## config.mk

```make
export PLATFORM = ihp-sg13g2
export DESIGN_NAME = approx_mac_acc
export DESIGN_NICKNAME = d
export VERILOG_FILES = /design/src/rtl/approx_mac_acc.sv
export SDC_FILE = /design/constraint.sdc
export NUM_CORES = 1
export LEC_CHECK = 0
export CAP_MARGIN = 20
export CELL_PAD_IN_SITES_DETAIL_PLACEMENT = 0
export CELL_PAD_IN_SITES_GLOBAL_PLACEMENT = 1
export CORE_MARGIN = 20
export CORE_UTILIZATION = 52
export DETAILED_ROUTE_END_ITERATION = 12
export DONT_BUFFER_PORTS = 1
export PLACE_DENSITY = 0.88
export RECOVER_POWER = 50
export SLEW_MARGIN = 0
export SYNTH_ARGS = -nofsm -noshare
export SYNTH_HDL_FRONTEND = slang
export SYNTH_SLANG_ARGS = --single-unit
```

## constraint.sdc

```tcl
create_clock -name clk -period 3.45 [get_ports clk]
set_input_delay 0.345 -clock clk [delete_from_list [all_inputs] [get_ports clk]]
set_output_delay 0.345 -clock clk [all_outputs]
set_load 0.1 [all_outputs]
```

## src/rtl/approx_mac_acc.sv

```systemverilog
// approx_mac_acc: accumulates a fixed-length group of unsigned 8-bit product
// terms (one per input handshake) into an ACC_W-bit sum, then holds the group
// result on an output handshake until it is consumed.
// Optional build macro APPROX_MAC_ACC_SATURATE_EN: when defined, an addition
// that carries out clamps the sum to all-ones; otherwise the sum wraps.
// In both builds the sticky overflow flag records any carry within the group.
// Handshakes: a transfer happens on a cycle where valid && ready; ready and
// valid are decoded from the state register only, so no input reaches an
// output combinationally.
module approx_mac_acc #(
    parameter int ACC_W = 16,
    parameter int LEN   = 8,
    localparam int CNT_W = $clog2(LEN + 1)
) (
    input  logic             clk,
    input  logic             rst,
    input  logic             in_valid,
    output logic             in_ready,
    input  logic [7:0]       in_z,
    input  logic             in_last,
    output logic             out_valid,
    input  logic             out_ready,
    output logic [ACC_W-1:0] out_acc,
    output logic [CNT_W-1:0] out_count,
    output logic             out_ovf
);

    typedef enum logic [1:0] {
        IDLE  = 2'd0,
        ACCUM = 2'd1,
        HOLD  = 2'd2
    } state_t;

    state_t           state_q, state_d;
    logic [ACC_W-1:0] acc_q, acc_d;
    logic [CNT_W-1:0] count_q, count_d;
    logic             ovf_q, ovf_d;

    logic             in_fire;
    logic             out_fire;
    logic [ACC_W:0]   sum_ext;
    logic             carry;
    logic [ACC_W-1:0] add_res;
    logic [CNT_W-1:0] count_inc;

    assign in_ready  = (state_q == IDLE) || (state_q == ACCUM);
    assign out_valid = (state_q == HOLD);
    assign in_fire   = in_valid && in_ready;
    assign out_fire  = out_valid && out_ready;

    assign out_acc   = acc_q;
    assign out_count = count_q;
    assign out_ovf   = ovf_q;

    // Zero-extended add of the new term; carry-out drives overflow/clamping.
    always_comb begin
        sum_ext   = {1'b0, acc_q} + (ACC_W + 1)'(in_z);
        carry     = sum_ext[ACC_W];
        count_inc = count_q + CNT_W'(1);
`ifdef APPROX_MAC_ACC_SATURATE_EN
        add_res   = carry ? {ACC_W{1'b1}} : sum_ext[ACC_W-1:0];
`else
        add_res   = sum_ext[ACC_W-1:0];
`endif
    end

    // Next-state and datapath update; everything holds unless a transfer fires.
    always_comb begin
        state_d = state_q;
        acc_d   = acc_q;
        count_d = count_q;
        ovf_d   = ovf_q;
        unique case (state_q)
            IDLE: begin
                if (in_fire) begin
                    acc_d   = ACC_W'(in_z);
                    count_d = CNT_W'(1);
                    ovf_d   = 1'b0;
                    state_d = ((LEN == 1) || in_last) ? HOLD : ACCUM;
                end
            end
            ACCUM: begin
                if (in_fire) begin
                    acc_d   = add_res;
                    count_d = count_inc;
                    ovf_d   = ovf_q | carry;
                    if ((count_inc == CNT_W'(LEN)) || in_last) begin
                        state_d = HOLD;
                    end
                end
            end
            HOLD: begin
                if (out_fire) begin
                    acc_d   = '0;
                    count_d = '0;
                    ovf_d   = 1'b0;
                    state_d = IDLE;
                end
            end
            default: begin
                acc_d   = '0;
                count_d = '0;
                ovf_d   = 1'b0;
                state_d = IDLE;
            end
        endcase
    end

    // State and datapath registers; reset discards any partial or held group.
    always_ff @(posedge clk) begin
        if (rst) begin
            state_q <= IDLE;
            acc_q   <= '0;
            count_q <= '0;
            ovf_q   <= 1'b0;
        end else begin
            state_q <= state_d;
            acc_q   <= acc_d;
            count_q <= count_d;
            ovf_q   <= ovf_d;
        end
    end

endmodule

```

# Word-level counts from Yosys, hierarchy flattened
# Index checks and enable logic that the tools add are counted.
[word_totals] word_cells=39 input_bits=13 reg_bits=23
[op_classes] n_reduce_logical=7 n_addsub=2 bitwise=1 eq_ne=7 n_mux=18
[ops] cell="16-bit two-way mux" n=3
[ops] cell="16-bit case mux with 3 select lines" n=1
[ops] cell="16-bit by 8-bit adder with 17-bit output" n=1
[ops] cell="4-bit two-way mux" n=3
[ops] cell="4-bit case mux with 3 select lines" n=1
[ops] cell="2-bit two-way mux" n=5
[ops] cell="2-bit case mux with 3 select lines" n=1
[ops] cell="4-bit by 1-bit adder with 4-bit output (second input constant)" n=1
[ops] cell="4-bit == test (second input constant)" n=1
[ops] cell="2-bit by 1-bit != test with 1-bit output (second input constant)" n=2
[ops] cell="2-bit != test (second input constant)" n=2
[ops] cell="4-bit AND reduction" n=1
[ops] cell="1-bit two-way mux" n=3
[ops] cell="1-bit case mux with 3 select lines" n=1
[ops] cell="3-bit AND reduction" n=1
[ops] cell="2-bit by 1-bit == test with 1-bit output (second input constant)" n=1
[ops] cell="2-bit == test (second input constant)" n=1
[ops] cell="1-bit logical AND" n=2
[ops] cell="2-bit zero test" n=1
[ops] cell="1-bit logical OR" n=2
[ops] cell="1-bit bitwise OR" n=1

# Depth between registers and ports, before layout
# Gate-level depths: netlist of run 1.
[depth] ltp_word=6 mapped_depth=9 mapped_depth_nobuf=7

# Worst setup path after synthesis of run 1
# OpenSTA, ideal clock, no wires.
[synth_path] path_type="flip-flop to flip-flop" from="reg state_q[1]" to="reg state_q[1]" setup_slack_ns=1.739 synth_period_minus_slack_ns=1.711 t_required_ns=3.324 path_stages_with_launch=5 arrival_time_ns=1.585 setup_time_ns=0.126 path_cell_list="dfrbpq_1 -> inv_1 -> nor2_1 -> a21oi_1 -> nor2_1"
[synth_between] elab_chain_cells=5 elab_cells_between_ends=12 classes_between="eq/ne: 6; mux: 1; reduce/logical: 5"
[synth_lines] element="from (decl)" line_no="34" source="state_t state_q, state_d;"
[synth_lines] element="from (signal assigned)" line_no="117" source="state_q <= state_d;"
[synth_lines] element="2-bit by 1-bit == test with 1-bit output / 2-bit zero test (equally long branches)" line_no="46" source="assign in_ready = (state_q == IDLE) || (state_q == ACCUM);"
[synth_lines] element="1-bit logical OR (*)" line_no="46"
[synth_lines] element="via in_ready" line_no="18" source="output logic in_ready,"
[synth_lines] element="1-bit logical AND (*)" line_no="48" source="assign in_fire = in_valid && in_ready;"
[synth_lines] element="2-bit != test (no source line)"
[synth_lines] element="4-bit AND reduction (no source line) (*)"
# Mark *: on every way through the listed nets, which the timed path passes. The rest lies on a longest branch.
# A chain may end at the register's enable or synchronous reset.

# Worst setup path in the final report of run 1
[layout_path] from="reg acc_q[0] (netlist: out_acc[0])" to="reg acc_q[11] (netlist: out_acc[11])"
[layout_between] elab_chain_cells=3
[layout_lines] element="from (decl)" line_no="35" source="logic [ACC_W-1:0] acc_q, acc_d;"
[layout_lines] element="from (signal assigned)" line_no="113" source="acc_q <= '0;"
[layout_lines] element="from (signal assigned)" line_no="118" source="acc_q <= acc_d;"
[layout_lines] element="16-bit by 8-bit adder with 17-bit output" line_no="57" source="sum_ext = {1'b0, acc_q} + (ACC_W + 1)'(in_z);"
[layout_lines] element="16-bit two-way mux" line_no="83" source="if (in_fire) begin"
[layout_lines] element="16-bit case mux with 3 select lines" line_no="73" source="unique case (state_q)"
# Every way passes these cells. The select of a mux whose other input is x is not followed.

==> impl_metrics.yaml, run 1 <==
hold_path:
  holdPathStages: 1
  hp-class: "in -> reg"
power:
  swShare_pct: 25.9
  p_int_uw: 459
  ir_drop_mv: 1.39
  finalPower_uw: 620
  power_frac_comb_pct: 15.2
  p_seq_share_pct: 66.4
  p_switching_uw: 161
  leakage_nw: 146
  power_density_nw_per_um2: 192
  power.share.clock_pct: 18.3
layout:
  mostFrequentLayoutCell: "nor2_1"
  layout-drive-gt1-share_pct: 4.78
  finish.utilization_pct: 59.6
  antennaDiodeCount: 0
  nets: 265
  num-fill-cells: 310
  area_growth_syn_to_layout_pct: 7.63
  stdcell_count: 251
  final_cell_mix: "nor2_1, o21ai_1, dfrbpq_1, tiehi"
floorplan:
  start_util_pct: 55.4
  taps: 0
  io_pins: 36
  fp.dieW_um: 116
  fp.dieH_um: 116
  core-area_um2: 5410
  row_count: 19
  dieArea_um2: 13400
timing:
  slew_viol_final: 0
  period_needed_ns: 1.97
  hold_viol: 0
  finalSetupViolCount: 0
  rsz0062_at_grt: "false"
  finClkSkew_ns: 0.00756
  worstMarginPinSlew_ns: 0.579
  fin_crit_sh_pct: 57.1
  fmax_ghz: 0.507
  drv_fanout: 0
  relSlewSlack_pct: 76.9
  finalSetupTns_ns: 0
clock_network:
  ctsHoldBuffers: 0
  h-tree-depth: 2
  clkTransAtPathRegs_ns: 0.05
  numCtsBuffers: 5
  clock_sinks: 23
  cts_resized: 0
  cts_buffer_depth: 2
  clock_latency_ns: 0.19
  cts_tree: "built"
  cts-root-buf: "buf_4"
  cts_setup_buffers: 0
logic_synthesis:
  yosysUniqueCellTypes: 34
  avgSynthCellArea_um2: 13.6
  ys_ff_latch: 23
  synth_top_cell_area_share_pct: 37.6
  netlist_area_um2: 3000
  ys_warn_count: 1
  yosysTopAreaCell: "dfrbpq_1"
  ys_seq_area_share_pct: 37.6
  netlist_instances: 221
  yosys-top-cells-area: "dfrbpq_1, o21ai_1, nor2_1, a21oi_1, nand2_1"
setup_path:
  timing.setup.critical_path_class: "reg -> reg"
  start_kind: "register"
  worstPathArrival_ns: 2.03
  ff2ff_path_depth: 8
  critPathMaxFanout: 8
  regToRegSetupSlack_ns: 1.48
  cp-end-kind: "register"
  worstPathRequired_ns: 3.51
global_route:
  grt_pass1_wl_um: 10000
  grt_pass1_vias: 1496
  grt_use_total_pct: 6.54
  overflow: 0
  antenna_found_initial: 0
  grt_max_degree: 15
run_status:
  outcome: "finished clean"
route:
  vias: 1574
  vias_per_cell: 6.27
  drt_iter0_markers: 141
  ant_nets: 0
  drcViolationCount: 0
  wl_um: 6180
  routedWlPerCell_um: 24.6
  firstDrtPassIters: 4
placement:
  routabilityCongestion: 0.512
  hpwl_um: 4900
  place_inst: 245
  place.port_buffers: 0
run:
  maxCapViolations: 0
## registers in the layout (all words and copies together), names as in the netlist
register and count:
out_acc 16, out_count 4, state_q 2, out_ovf 1
## critical path, stage by stage (launching register included)
cell and delay, ns:
dfrbpq_1 0.44, a22oi_1 0.24, nor2_1 0.14, a221oi_1 0.30
a21oi_2 0.13, nor3_2 0.19, buf_1 0.21, o21ai_1 0.11
a21oi_1 0.08
## final cells by class
type / instances / area [um2] / share of cell area, %
Multi-Input combinational cell: 175 / 1700 / 52.8
Sequential cell: 23 / 1130 / 34.9
Tie cell: 23 / 167 / 5.17
Timing Repair Buffer: 11 / 79.8 / 2.47
Clock buffer: 5 / 72.6 / 2.25
Inverter: 13 / 70.8 / 2.19
Clock inverter: 1 / 5.44 / 0.169
## metrics by stage
step           hold WS (ns)  setup slack (ns)  cell area [um2]
2_1_floorplan         0.373              1.74             3160
4_1_cts               0.199              1.51             3230
3_5_place_dp          0.407              1.53             3150
5_1_grt               0.188              1.28             3230
6_report              0.198              1.48             3230
3_3_place_gp          0.406              1.62             3150
## routing by layer
layer   up-vias  wire length [um]  GRT usage [%]
Metal1      827                 -              -
Metal5        -                 0              0
Metal3       46              2700           10.2
Metal4        0               168              0
Metal2      701              3320           16.7
## cells by family (layout without fill, tap and decap cells)
| family | Yosys count | after routing | synth area share [%] |
|---|---|---|---|
| mux | 3 | 3 | 1.88 |
| xor+xnor | 7 | 7 | 3.39 |
| flops | 23 | 23 | 37.6 |
| compound gates | 60 | 60 | 19.7 |
| simple gates | 105 | 105 | 31.9 |
| buf+inv | 22 | 30 | 5.33 |
| other cells | 1 | 23 | 0.242 |
## cell usage after synthesis
master	number
nand2b_1	3
dfrbpq_1	23
buf_8	1
or4_1	1
a221oi_1	1
nand2_1	19
nand3_1	13
buf_4	1
a21o_1	5
o21ai_1	27
buf_1	7
xor2_1	5
nand3b_1	5
or2_1	1
a22oi_1	6
a21oi_2	2
and3_1	1
tiehi	1
inv_1	13
mux2_2	1
nor3_2	1
or3_1	4
a21oi_1	19
nor2_1	29
xnor2_1	2
or3_2	2
and4_1	3
nor2b_1	5
and2_1	6
or4_2	1
nor3_1	7
mux2_1	2
nand4_1	3
nor4_1	1
## power by group through the flow
| stage | logic [mW] | clock network, mW | registers (mW) |
|---|---|---|---|
| 5_1_grt | 0.105 | 0.128 | 0.413 |
| 3_5_place_dp | 0.0928 | 0 | 0.417 |
| 4_1_cts | 0.0932 | 0.118 | 0.412 |
| 3_3_place_gp | 0.0890 | 0 | 0.416 |
| 6_report | 0.0945 | 0.113 | 0.412 |
| 2_1_floorplan | 0.0734 | 0 | 0.423 |
## final timing paths
path	start	endpoint
setup reg to reg	out_acc[0]$_SDFFE_PP0P_	out_acc[11]$_SDFFE_PP0P_
hold / removal	rst	out_acc[4]$_SDFFE_PP0P_
hold reg to reg	state_q[0]$_SDFFE_PP0P_	out_acc[5]$_SDFFE_PP0P_
setup / recovery	out_acc[0]$_SDFFE_PP0P_	out_acc[11]$_SDFFE_PP0P_
Note: power is estimated with default switching activity, not from simulation.
==> run 2: changes to the inputs <==
--- a/config.mk
+++ b/config.mk
@@ -9,10 +9,10 @@
 export CELL_PAD_IN_SITES_DETAIL_PLACEMENT = 0
 export CELL_PAD_IN_SITES_GLOBAL_PLACEMENT = 1
 export CORE_MARGIN = 20
-export CORE_UTILIZATION = 52
+export CORE_UTILIZATION = 43
 export DETAILED_ROUTE_END_ITERATION = 12
 export DONT_BUFFER_PORTS = 1
-export PLACE_DENSITY = 0.88
+export PLACE_DENSITY = 0.78
 export RECOVER_POWER = 50
 export SLEW_MARGIN = 0
 export SYNTH_ARGS = -nofsm -noshare
==> constraint.sdc (replaced) <==
create_clock -name clk -period 1.6 [get_ports clk]
set_input_delay 0.16 -clock clk [delete_from_list [all_inputs] [get_ports clk]]
set_output_delay 0.16 -clock clk [all_outputs]
set_load 0.1 [all_outputs]
==> run 2 against run 1 <==
Combinational power rose to 2.9 times the previous value; final cell count up 9.6%; first-iteration DRC count down 65%; routed wire length down 1.5%; clock skew up 0.00073 ns; register-to-register slack worse by 1.4 ns; sequential power up 100%; final area up 5.7%; critical path depth unchanged; clock power up 140%; core utilization down 7.9 points; non-clock buffer count up 22.
==> impl_metrics.yaml, run 2 (synthesis gave the netlist of run 1 again) <==
run_status:
  outcome: "finished clean"
floorplan:
  dieArea_um2: 15200
  io_pins: 36
  taps: 0
  fp.dieH_um: 123
  row_count: 21
  fp.dieW_um: 123
  core-area_um2: 6590
  start_util_pct: 45.5
setup_path:
  slowest_delay_ns: 0.27
  critical-path-slowest-cell: "a221oi_1"
  worstPathRequired_ns: 1.68
  start_kind: "register"
  cp-end-kind: "register"
  path_cells: "a22oi_1 > o21ai_1 > a221oi_1 > a21oi_2 > nor3_2 > buf_1 > or4_2 > nand3_1"
  worstPathArrival_ns: 1.55
  timing.setup.critical_path_class: "reg -> reg"
  critPathMaxFanout: 7
timing:
  fmax_ghz: 0.676
  slew_viol_final: 0
  finalSetupViolCount: 0
  final.setup.worst_slack_ns: 0.121
  period_needed_ns: 1.48
  rsz0062_at_grt: "false"
  hold_viol: 0
  finalSetupTns_ns: 0
  worstMarginPinSlew_ns: 0.585
  finClkSkew_ns: 0.00828
  drv_fanout: 0
  fin_crit_sh_pct: 92.4
  relSlewSlack_pct: 76.7
layout:
  num-fill-cells: 407
  nets: 287
  area_growth_syn_to_layout_pct: 13.8
  mostFrequentLayoutCell: "buf_1"
  antennaDiodeCount: 0
  largest_register_ffs: 16
  stdcell_count: 275
  finish.utilization_pct: 51.7
  final_cell_area_um2: 3410
  final_cell_mix: "buf_1, nor2_1, o21ai_1"
  layout-drive-gt1-share_pct: 6.18
placement:
  routabilityCongestion: 0.510
  place.port_buffers: 0
  placed_area_um2: 3320
  hpwl_um: 4820
  place_ws_ns: 0.123
  place_inst: 267
route:
  drt_iter0_markers: 49
  wl_um: 6090
  ant_nets: 0
  firstDrtPassIters: 4
  vias: 1576
  vias_per_cell: 5.73
  drcViolationCount: 0
  routedWlPerCell_um: 22.1
global_route:
  overflow: 0
  grt_pass1_vias: 1663
  grt_use_total_pct: 5.69
  grt_max_degree: 15
  antenna_found_initial: 0
  grt_pass1_wl_um: 10100
power:
  leakage_nw: 207
  power_density_nw_per_um2: 401
  ir_drop_mv: 5.97
clock_network:
  cts_tree: "built"
  clock_sinks: 23
  cts_setup_buffers: 0
  numCtsBuffers: 5
  h-tree-depth: 2
  clock_latency_ns: 0.20
  clkTransAtPathRegs_ns: 0.05
  cts_buffer_depth: 2
  cts_resized: 0
  cts-root-buf: "buf_4"
  ctsHoldBuffers: 0
hold_path:
  hp-class: "in -> reg"
run:
  maxCapViolations: 0
## run 2: cell count changes in the layout (fill, tap and decap cells not counted)
| cell | change |
|---|---|
| dfrbpq_1 | -2 |
| buf_2 | +2 |
| nor2_1 | -1 |
| nor2_2 | +1 |
| dfrbpq_2 | +2 |
| buf_1 | +22 |
## run 2: final timing paths
check | from | to | slack [ns] | depth (start not counted)
hold / removal | rst | out_acc[4]$_SDFFE_PP0P_ | 0.009 | 1
setup / recovery | out_acc[1]$_SDFFE_PP0P_ | out_acc[13]$_SDFFE_PP0P_ | 0.12 | 8
hold reg to reg | out_ovf$_SDFFE_PP0P_ | out_ovf$_SDFFE_PP0P_ | 0.35 | 2
setup reg to reg | out_acc[1]$_SDFFE_PP0P_ | out_acc[13]$_SDFFE_PP0P_ | 0.12 | 8
## run 2: metal layers
| layer | up-vias | part of all wire (%) | wire (um) | GRT usage (%) |
|---|---|---|---|---|
| Metal5 | - | 0 | 0 | 0 |
| Metal4 | 0 | 1.4 | 86 | 0 |
| Metal3 | 11 | 46 | 2790 | 9.36 |
| Metal2 | 690 | 53 | 3210 | 14.0 |
| Metal1 | 875 | - | - | - |
## run 2: cell type report
cell class | count | area, um2 | area share, %
multi-input cells | 175 | 1710 | 50.1
flip-flops and latches | 23 | 1130 | 33.1
inverters | 13 | 70.8 | 2.07
repair buffers | 33 | 243 | 7.13
tie cells | 23 | 167 | 4.89
clock buffers | 7 | 87.1 | 2.55
clock inverters | 1 | 5.44 | 0.160
## run 2: metrics by stage
step | hold slack (ns) | total power, mW
after floorplan | 0.300 | 1.07
after global placement | 0.229 | 1.11
after detailed placement | 0.229 | 1.11
after CTS | 0.0158 | 1.38
after global routing | 0.0114 | 1.43
final | 0.00916 | 1.37
## run 2: report_power, final
part           internal (mW)  switching (mW)
logic                 0.0736           0.203
registers              0.808          0.0176
clock network          0.131           0.136
## run 2: critical path: cells and delay by family (launching register included)
| kind | cells | cell delay [ns] |
|---|---|---|
| AO/OA/AOI/OAI | 4 | 0.63 |
| buffers and inverters | 1 | 0.18 |
| flip-flops | 1 | 0.21 |
| AND/OR/NAND/NOR | 3 | 0.35 |
==> run 3: changes to the inputs <==
--- a/config.mk
+++ b/config.mk
@@ -9,10 +9,10 @@
 export CELL_PAD_IN_SITES_DETAIL_PLACEMENT = 0
 export CELL_PAD_IN_SITES_GLOBAL_PLACEMENT = 1
 export CORE_MARGIN = 20
-export CORE_UTILIZATION = 43
+export CORE_UTILIZATION = 48
 export DETAILED_ROUTE_END_ITERATION = 12
 export DONT_BUFFER_PORTS = 1
-export PLACE_DENSITY = 0.78
+export PLACE_DENSITY = 0.82
 export RECOVER_POWER = 50
 export SLEW_MARGIN = 0
 export SYNTH_ARGS = -nofsm -noshare
==> constraint.sdc (replaced) <==
create_clock -name clk -period 1.4 [get_ports clk]
set_input_delay 0.14 -clock clk [delete_from_list [all_inputs] [get_ports clk]]
set_output_delay 0.14 -clock clk [all_outputs]
set_load 0.1 [all_outputs]
==> run 3 against run 2 <==
Worst hold slack gained 0.061 ns; first-iteration DRC count grew 150%; via count grew 7.9%; sequential power grew 15%; clock power grew 8.6%; core utilization grew 7.2 points; critical path depth grew 1; critical path type unchanged.
==> impl_metrics.yaml, run 3 (synthesis gave the netlist of run 1 again) <==
timing:
  final.setup.worst_slack_ns: 0.0207
  period_needed_ns: 1.38
  finalSetupViolCount: 0
  slew_viol_final: 0
  relSlewSlack_pct: 80.0
  drv_fanout: 0
  fin_crit_sh_pct: 98.5
  finClkSkew_ns: 0.00608
  fmax_ghz: 0.725
  whs_ns: 0.0704
  worstMarginPinSlew_ns: 0.501
  rsz0062_at_grt: "true"
  hold_viol: 0
floorplan:
  taps: 0
  fp.dieH_um: 119
  dieArea_um2: 14200
  core-area_um2: 5950
  fp.dieW_um: 119
  row_count: 20
  start_util_pct: 50.4
  io_pins: 36
placement:
  place.port_buffers: 0
  routabilityCongestion: 0.528
  hpwl_um: 4870
  placed_area_um2: 3370
  place_ws_ns: 0.0381
global_route:
  grt_pass1_vias: 1702
  grt_use_total_pct: 6.21
  antenna_found_initial: 0
  grt_pass1_wl_um: 9950
  overflow: 0
  grt_max_degree: 13
route:
  vias_per_cell: 6.03
  wl_um: 6280
  firstDrtPassIters: 4
  drcViolationCount: 0
  drt_iter0_markers: 121
  drt-metal2-wl_um: 3310
  wl_metal3_um: 2820
  vias: 1701
  routedWlPerCell_um: 22.3
  metal4_wirelength_um: 152
  ant_nets: 0
setup_path:
  cp-end-kind: "register"
  regToRegSetupSlack_ns: 0.02
  worstPathArrival_ns: 1.45
  start_kind: "register"
  timing.setup.critical_path_class: "reg -> reg"
  worstPathRequired_ns: 1.47
  critPathMaxFanout: 4
power:
  finalPower_mw: 1.58
  swShare_pct: 26.0
  p_int_mw: 1.17
  p_seq_share_pct: 59.9
  power.share.clock_pct: 18.4
  p_switching_uw: 410
  power_frac_comb_pct: 21.6
  power_density_nw_per_um2: 450
  leakage_nw: 162
  ir_drop_mv: 3.95
layout:
  mostFrequentLayoutCell: "buf_1"
  nets: 295
  antennaDiodeCount: 0
  layout-drive-gt1-share_pct: 8.87
  finish.utilization_pct: 59.0
  final_cell_mix: "buf_1, nor2_1, o21ai_1"
  final_cell_area_um2: 3510
  area_growth_syn_to_layout_pct: 17.1
  largest_register_ffs: 16
clock_network:
  h-tree-depth: 2
  numCtsBuffers: 5
  cts-root-buf: "buf_4"
  clock_sinks: 23
  cts_tree: "built"
  clock_latency_ns: 0.19
  cts_buffer_depth: 2
  clkTransAtPathRegs_ns: 0.05
run:
  maxCapViolations: 0
run_status:
  outcome: "finished clean"
hold_path:
  hp-class: "in -> reg"
run 3: final cells by class:
| cell class | instances | area (um2) |
|---|---|---|
| Fill cell | 349 | 2440 |
| Multi-Input combinational cell | 175 | 1710 |
| Sequential cell | 23 | 1140 |
| Timing Repair Buffer | 41 | 343 |
| Tie cell | 23 | 167 |
| Clock buffer | 6 | 79.8 |
| Inverter | 13 | 70.8 |
| Clock inverter | 1 | 5.44 |
run 3: final timing paths:
| kind | from | endpoint | depth (start not counted) |
|---|---|---|---|
| worst min-delay path | in_valid | out_count[0]$_SDFFE_PP0P_ | 2 |
| worst max register to register | out_acc[1]$_SDFFE_PP0P_ | out_acc[8]$_SDFFE_PP0P_ | 9 |
| worst max-delay path | out_acc[1]$_SDFFE_PP0P_ | out_acc[8]$_SDFFE_PP0P_ | 9 |
| worst min register to register | out_acc[3]$_SDFFE_PP0P_ | out_acc[3]$_SDFFE_PP0P_ | 2 |
run 3: through the flow:
| stage | std cells | TNS [ns] |
|---|---|---|
| 3_5_place_dp | 271 | 0 |
| 2_1_floorplan | 243 | -0.328 |
| 3_3_place_gp | 271 | 0 |
| 5_1_grt | 282 | -0.622 |
| 6_report | 282 | 0 |
| 4_1_cts | 279 | 0 |
run 3: metal layers:
metal / track usage [%] / up-vias / share of wire (%)
Metal5: 0 / - / 0
Metal4: 0 / 0 / 2.4
Metal3: 10.0 / 38 / 45
Metal2: 15.5 / 777 / 53
Metal1: - / 886 / -
run 3: power by group through the flow:
| stage | clock network, mW | registers, mW | logic, mW |
|---|---|---|---|
| 4_1_cts | 0.304 | 0.947 | 0.331 |
| 2_1_floorplan | 0 | 1.05 | 0.181 |
| 3_5_place_dp | 0 | 0.960 | 0.327 |
| 3_3_place_gp | 0 | 0.958 | 0.321 |
| 5_1_grt | 0.319 | 0.949 | 0.372 |
| 6_report | 0.291 | 0.947 | 0.342 |
run 3: worst max-delay path, cell delays in order, from the launching register on:
cell and delay [ns]:
dfrbpq_2 0.19, a22oi_1 0.13, o21ai_1 0.12, a221oi_1 0.15, buf_2 0.13, a21oi_2 0.07
nor3_2 0.16, buf_2 0.14, o21ai_1 0.07, a21oi_1 0.08
run 3: what timing repair did:
| item | in CTS | in global routing |
|---|---|---|
| endpoints found under the hold margin | 3 | 5 |
| resized for setup | 0 | 3 |
| hold buffers | 1 | 1 |
| setup buffers | 0 | 2 |
| endpoints found under the setup margin | 0 | 13 |
